$ cat src/rtl/operand_loader.sv
// -----------------------------------------------------------------------------
// operand_loader
//
// Front-end loader for the calculator's operand memory. It takes a stream of
// DATA_W-bit operands over a valid/ready handshake and packs each consecutive
// pair into one 2*DATA_W memory word. The first operand of a pair goes to the
// low half (SRAM A) and the second to the high half (SRAM B). Each word is
// written to the shared SRAM write port, walking a programmed, inclusive
// address range that may wrap through zero. done_o pulses once the final word
// has been written; it tells the downstream controller that memory is
// populated.
//
// Optional feature macro: OPERAND_LOADER_CKSUM_EN
//   defined   -> cksum_o accumulates the sum mod 2^DATA_W of the operands
//                accepted since the last accepted start
//   undefined -> no accumulator is built and cksum_o is tied to zero
//
// Ports
//   clk_i        : clock; all state changes on the rising edge
//   rst_i        : asynchronous active-low reset; clears all state
//   start_i      : start pulse, honoured only in IDLE
//   abort_i      : cancels a load in any non-IDLE state
//   base_addr_i  : first write address, captured on an accepted start
//   end_addr_i   : last write address (inclusive), captured on an accepted start
//   in_valid_i   : operand valid
//   in_data_i    : operand
//   in_ready_o   : loader can accept an operand (LOW/HIGH states)
//   write_o      : SRAM write strobe, active-high
//   w_addr_o     : SRAM write address
//   w_data_o     : packed write word {second, first}
//   busy_o       : high in every state except IDLE
//   done_o       : one-cycle pulse after the final word is written
//   cksum_o      : operand checksum (zero when the feature is disabled)
// -----------------------------------------------------------------------------
module operand_loader #(
    parameter int ADDR_W = 9,
    parameter int DATA_W = 32
) (
    input  logic                  clk_i,
    input  logic                  rst_i,
    input  logic                  start_i,
    input  logic                  abort_i,
    input  logic [ADDR_W-1:0]     base_addr_i,
    input  logic [ADDR_W-1:0]     end_addr_i,
    input  logic                  in_valid_i,
    input  logic [DATA_W-1:0]     in_data_i,
    output logic                  in_ready_o,
    output logic                  write_o,
    output logic [ADDR_W-1:0]     w_addr_o,
    output logic [2*DATA_W-1:0]   w_data_o,
    output logic                  busy_o,
    output logic                  done_o,
    output logic [DATA_W-1:0]     cksum_o
);

    localparam logic [2:0] S_IDLE  = 3'd0;
    localparam logic [2:0] S_LOW   = 3'd1;
    localparam logic [2:0] S_HIGH  = 3'd2;
    localparam logic [2:0] S_WRITE = 3'd3;
    localparam logic [2:0] S_DONE  = 3'd4;

    logic [2:0]          state_q, state_d;
    logic [ADDR_W-1:0]   addr_q,  addr_d;
    logic [ADDR_W-1:0]   end_q,   end_d;
    logic [2*DATA_W-1:0] data_q,  data_d;

    logic                start_acc_s;
    logic                accept_s;

    // A start is honoured only from IDLE. An operand counts as accepted only
    // when no abort arrives in the same cycle, because an abort discards any
    // partial word.
    assign start_acc_s = (state_q == S_IDLE) && start_i;
    assign accept_s    = in_ready_o && in_valid_i && !abort_i;

    // Next-state and datapath decode for the load sequence.
    always_comb begin
        state_d = state_q;
        addr_d  = addr_q;
        end_d   = end_q;
        data_d  = data_q;
        case (state_q)
            S_IDLE: begin
                if (start_i) begin
                    addr_d  = base_addr_i;
                    end_d   = end_addr_i;
                    state_d = S_LOW;
                end else begin
                    state_d = S_IDLE;
                end
            end
            S_LOW: begin
                if (abort_i) begin
                    state_d = S_IDLE;
                end else if (in_valid_i) begin
                    data_d[DATA_W-1:0] = in_data_i;
                    state_d            = S_HIGH;
                end else begin
                    state_d = S_LOW;
                end
            end
            S_HIGH: begin
                if (abort_i) begin
                    state_d = S_IDLE;
                end else if (in_valid_i) begin
                    data_d[2*DATA_W-1:DATA_W] = in_data_i;
                    state_d                   = S_WRITE;
                end else begin
                    state_d = S_HIGH;
                end
            end
            S_WRITE: begin
                // The strobe for this word is already on the port. An abort
                // lets it finish but skips both the address step and DONE.
                if (abort_i) begin
                    state_d = S_IDLE;
                end else if (addr_q == end_q) begin
                    state_d = S_DONE;
                end else begin
                    addr_d  = addr_q + ADDR_W'(1);
                    state_d = S_LOW;
                end
            end
            S_DONE: begin
                state_d = S_IDLE;
            end
            default: begin
                state_d = S_IDLE;
            end
        endcase
    end

    // State and datapath registers.
    always_ff @(posedge clk_i or negedge rst_i) begin
        if (!rst_i) begin
            state_q <= S_IDLE;
            addr_q  <= '0;
            end_q   <= '0;
            data_q  <= '0;
        end else begin
            state_q <= state_d;
            addr_q  <= addr_d;
            end_q   <= end_d;
            data_q  <= data_d;
        end
    end

`ifdef OPERAND_LOADER_CKSUM_EN
    logic [DATA_W-1:0] cksum_q, cksum_d;

    // Running operand sum: cleared on an accepted start and bumped on each
    // accepted operand. It holds through an abort, DONE and IDLE.
    always_comb begin
        cksum_d = cksum_q;
        if (start_acc_s) begin
            cksum_d = '0;
        end else if (accept_s) begin
            cksum_d = cksum_q + in_data_i;
        end else begin
            cksum_d = cksum_q;
        end
    end

    // Checksum register.
    always_ff @(posedge clk_i or negedge rst_i) begin
        if (!rst_i) begin
            cksum_q <= '0;
        end else begin
            cksum_q <= cksum_d;
        end
    end

    assign cksum_o = cksum_q;
`else
    logic unused_s;
    assign unused_s = start_acc_s ^ accept_s;
    assign cksum_o  = '0;
`endif

    // Status outputs are plain decodes of the state register. Because that
    // register resets asynchronously, write_o drops the moment rst_i asserts.
    assign in_ready_o = (state_q == S_LOW) || (state_q == S_HIGH);
    assign write_o    = (state_q == S_WRITE);
    assign busy_o     = (state_q != S_IDLE);
    assign done_o     = (state_q == S_DONE);
    assign w_addr_o   = addr_q;
    assign w_data_o   = data_q;

endmodule

$ cat config.mk
export PLATFORM = asap7
export DESIGN_NAME = operand_loader
export DESIGN_NICKNAME = d
export VERILOG_FILES = /design/src/rtl/operand_loader.sv
export SDC_FILE = /design/constraint.sdc
export NUM_CORES = 1
export LEC_CHECK = 0
export BUFFER_PORTS_ARGS = -buffer_cell BUFx2_ASAP7_75t_R
export CAP_MARGIN = 20
export CORE_ASPECT_RATIO = 0.75
export CORE_UTILIZATION = 52
export CORNER = TC
export CTS_CLUSTER_SIZE = 25
export DETAILED_ROUTE_END_ITERATION = 7
export MAX_ROUTING_LAYER = M5
export PLACE_DENSITY_LB_ADDON = 0.1
export SLEW_MARGIN = 10
export SYNTH_ARGS = -nofsm -noshare
export SYNTH_HDL_FRONTEND = slang
export SYNTH_SLANG_ARGS = --single-unit
export TNS_END_PERCENT = 100
$ cat constraint.sdc
# times in ps, capacitances in fF
create_clock -name clk_i -period 417 [get_ports clk_i]
set_input_delay 20.85 -clock clk_i [delete_from_list [all_inputs] [get_ports clk_i]]
set_output_delay 20.85 -clock clk_i [all_outputs]
set_load 2 [all_outputs]
==> summary.md <==
| Metric | Value |
|---|---|
| Max rail drop VDD | 0.00370 V |
| Gpl congestion | 0.614 |
| Fmax | 2900 MHz |
| Min cycle time layout | 345 ps |
| Grt M3 use | 0.182 |
| Sequential fraction of the synthesis area | 0.525 |
| Yosys reg bits | 85 |
| Rows | 34 |
| Worst setup SP type | register |
| Pre-Repair DR Iteration Count | 3 |
| Run status | complete, but fails checks |
| Pleak | 52.7 nW |
| Post-synth ARST share | 1.00 |
| Worst-path clk slew | 25 ps |
| Nature of the critical path endpoint | register |
| M3 WL | 597 um |
| Beginning of the worst register-to-register path | w_addr_o[5] |
| Largest net degree at the start of global routing | 45 |
| Leading area contributor after synthesis | DFFASRHQNx1 |
| Final worst clock skew | 3.60 ps |
| DP HPWL | 985 um |
| Fin crit share | 0.828 |
| Worst-skew pair later-pin latency | 63 ps |
| Layout Nets | 815 |
| Total negative slack | 0 ps |
| Vias in the first global route | 4698 |
| Max Cap Viol | 0 |
| Avg Cell Area, Syn | 0.136 um^2 |
| Cts hold-fix bufs | 96 |
| Clock Sinks | 85 |
| RSZ-0062 raised after global routing | false |
| WP data arrival | 403 ps |
| Die Y | 11.4 um |
| WL final | 1.36 mm |
| Slew of the pin with the lowest slew margin | 195 ps |
| Critical Path RT | 475 ps |
| Hold Vio Cnt, Final | 2 |
| Final Slew Violations | 0 |
| Rel. slew slack | 0.390 |
| Fin Hold WS | -1.49 ps |
| Post-route DRC violation count | 0 |
| GR Util M4 | 0.0384 |
| Synth top area share | 0.525 |
| Initial drt markers | 127 |
| Count leader, synth | INVx1 |
| Failing checks | negative hold slack |
| Resized Gates After CTS | 0 |
| IO Pins | 164 |
| GR peak layer | M2 |
| Clock tree buffer depth | 2 |
| Detail Route Antenna Nets | 0 |
| GR M2 Demand/Resource | 0.244 |
| Global-route wire length before repair | 2.21 mm |
| PwrDens | 14200 nW/um^2 |
| Yosys warnings | 1 |
| Hold crit path type | primary input to async pin |
| FILL cells | 584 |
| Worst Path Max Fanout | 8 |
| H-tree levels | 3 |
| Full die area | 166 um^2 |
| Vias | 4828 |
| Crit path kind | register to register |
| CTS Buf Count | 9 |
| Commonest cells in the netlist | INVx1, DFFASRHQNx1, AO21x1 |
| Drt via density | 5.81 |
| Post-CTS Setup Inserts | 0 |
| Total track usage | 0.133 |
| GR Overflow Total | 0 |
| Top FF cell, synth | DFFASRHQNx1 |
| M4 WL | 164 um |
| Starting density of the core | 0.536 |
| M2 wire length | 515 um |
| Post-synthesis cell count | 452 |
| Setup-violating endpoint count in the final report | 0 |
| CTS tree | done |
| Core area | 115 um^2 |
| PortBufs | 131 |
| Netlist cell types | 32 |
| Top post-synthesis cells by area | DFFASRHQNx1, AO21x1, NOR2x1 |
| Synthesis-to-finish area growth | 35.9% |
| Proportion of layout cells with a drive suffix above 1 | 0.360 |
| Post-DR wirelength/cell | 1.64 um |
| # diodes | 0 |
| Root buffer cell | BUFx4 |
| Crit path from | w_addr_o[5] |
| Mapped Area | 61.4 um^2 |
| Chip width | 14.5 um |
==> path summary, 6_finish.rpt <==
path                                      to  slack, ps  cells after the start
worst min-delay path            w_data_o[40]         -1                      2
min in group clk_i               w_addr_o[0]          4                      3
max in group asynchronous       w_data_o[29]        297                      3
worst min register to register  w_data_o[15]         72                      2
worst max register to register   w_addr_o[1]         72                      6
worst max-delay path             w_addr_o[1]         72                      6
==> report_power, final <==
part | internal, mW | switching (mW) | leakage [nW]
registers | 0.407 | 0.0993 | 14.9
logic | 0.281 | 0.253 | 35.8
clock network | 0.0620 | 0.0791 | 1.94
total | 0.751 | 0.431 | 52.7
==> per-layer routing <==
layer | vias to the layer above | part of all wire
M7 | - | 0
M6 | 0 | 0
M5 | 0 | 0.064
M4 | 97 | 0.12
M3 | 358 | 0.44
M2 | 2502 | 0.38
M1 | 1871 | -
==> placed cells by master (no fill, tap or decap), types with 3 or more instances in the layout <==
master / netlist / layout
BUFx10: 0 / 3
NOR2x1: 71 / 71
BUFx3: 0 / 3
BUFx2: 49 / 227
AO32x1: 3 / 3
NAND2x1: 7 / 7
XOR2x2: 7 / 7
OR4x1: 5 / 5
AND3x1: 7 / 7
OA21x2: 5 / 5
AO21x1: 79 / 79
AND2x2: 9 / 9
AO221x1: 3 / 3
TIEHIx1: 1 / 85
TIELOx1: 1 / 32
INVx1: 91 / 91
AO22x1: 3 / 3
DFFASRHQNx1: 85 / 85
BUFx4: 0 / 9
AOI22x1: 3 / 3
OR3x1: 5 / 5
==> cell type report <==
type | instances | area (um^2) | share of cell area
clock inverter | 3 | 0.233 | 0.00279
tap | 68 | 1.98 | 0.0238
inverter | 93 | 4.10 | 0.0491
timing repair buffer | 233 | 17.3 | 0.207
multi-input combinational | 221 | 21.2 | 0.254
clock buffer | 11 | 1.33 | 0.0159
tie | 117 | 5.12 | 0.0613
sequential | 85 | 32.2 | 0.386
==> worst max-delay path, stage by stage, from the launching register on <==
cell	delay (ps)
DFFASRHQNx1	81
XOR2x2	36
AO221x1	30
OR4x1	33
OR4x1	59
AO21x1	55
AO32x1	45
==> cell families after synthesis <==
| family | synth area share |
|---|---|
| AO/OA/AOI/OAI | 0.163 |
| AND/OR/NAND/NOR | 0.164 |
| other | 0.00142 |
| XOR/XNOR | 0.0183 |
| buffers and inverters | 0.129 |
| flip-flops | 0.525 |
==> per-stage QoR <==
step	instances	utilization	total power, mW	setup slack, ps	cell area, um^2
after global routing	831	0.729	1.23	63.4	83.5
after floorplan	567	-	0.862	111	66.5
after detailed placement	721	0.654	1.03	80.1	74.9
after CTS	831	0.729	1.19	74.1	83.5
final	831	0.729	1.18	71.8	83.5
after global placement	721	0.654	1.02	82.2	74.9
==> registers in the layout (all words and copies together), names as in the netlist <==
name      flops
w_data_o     64
end_q         9
w_addr_o      9
state_q       3
Note: power is estimated with default switching activity, not from simulation.
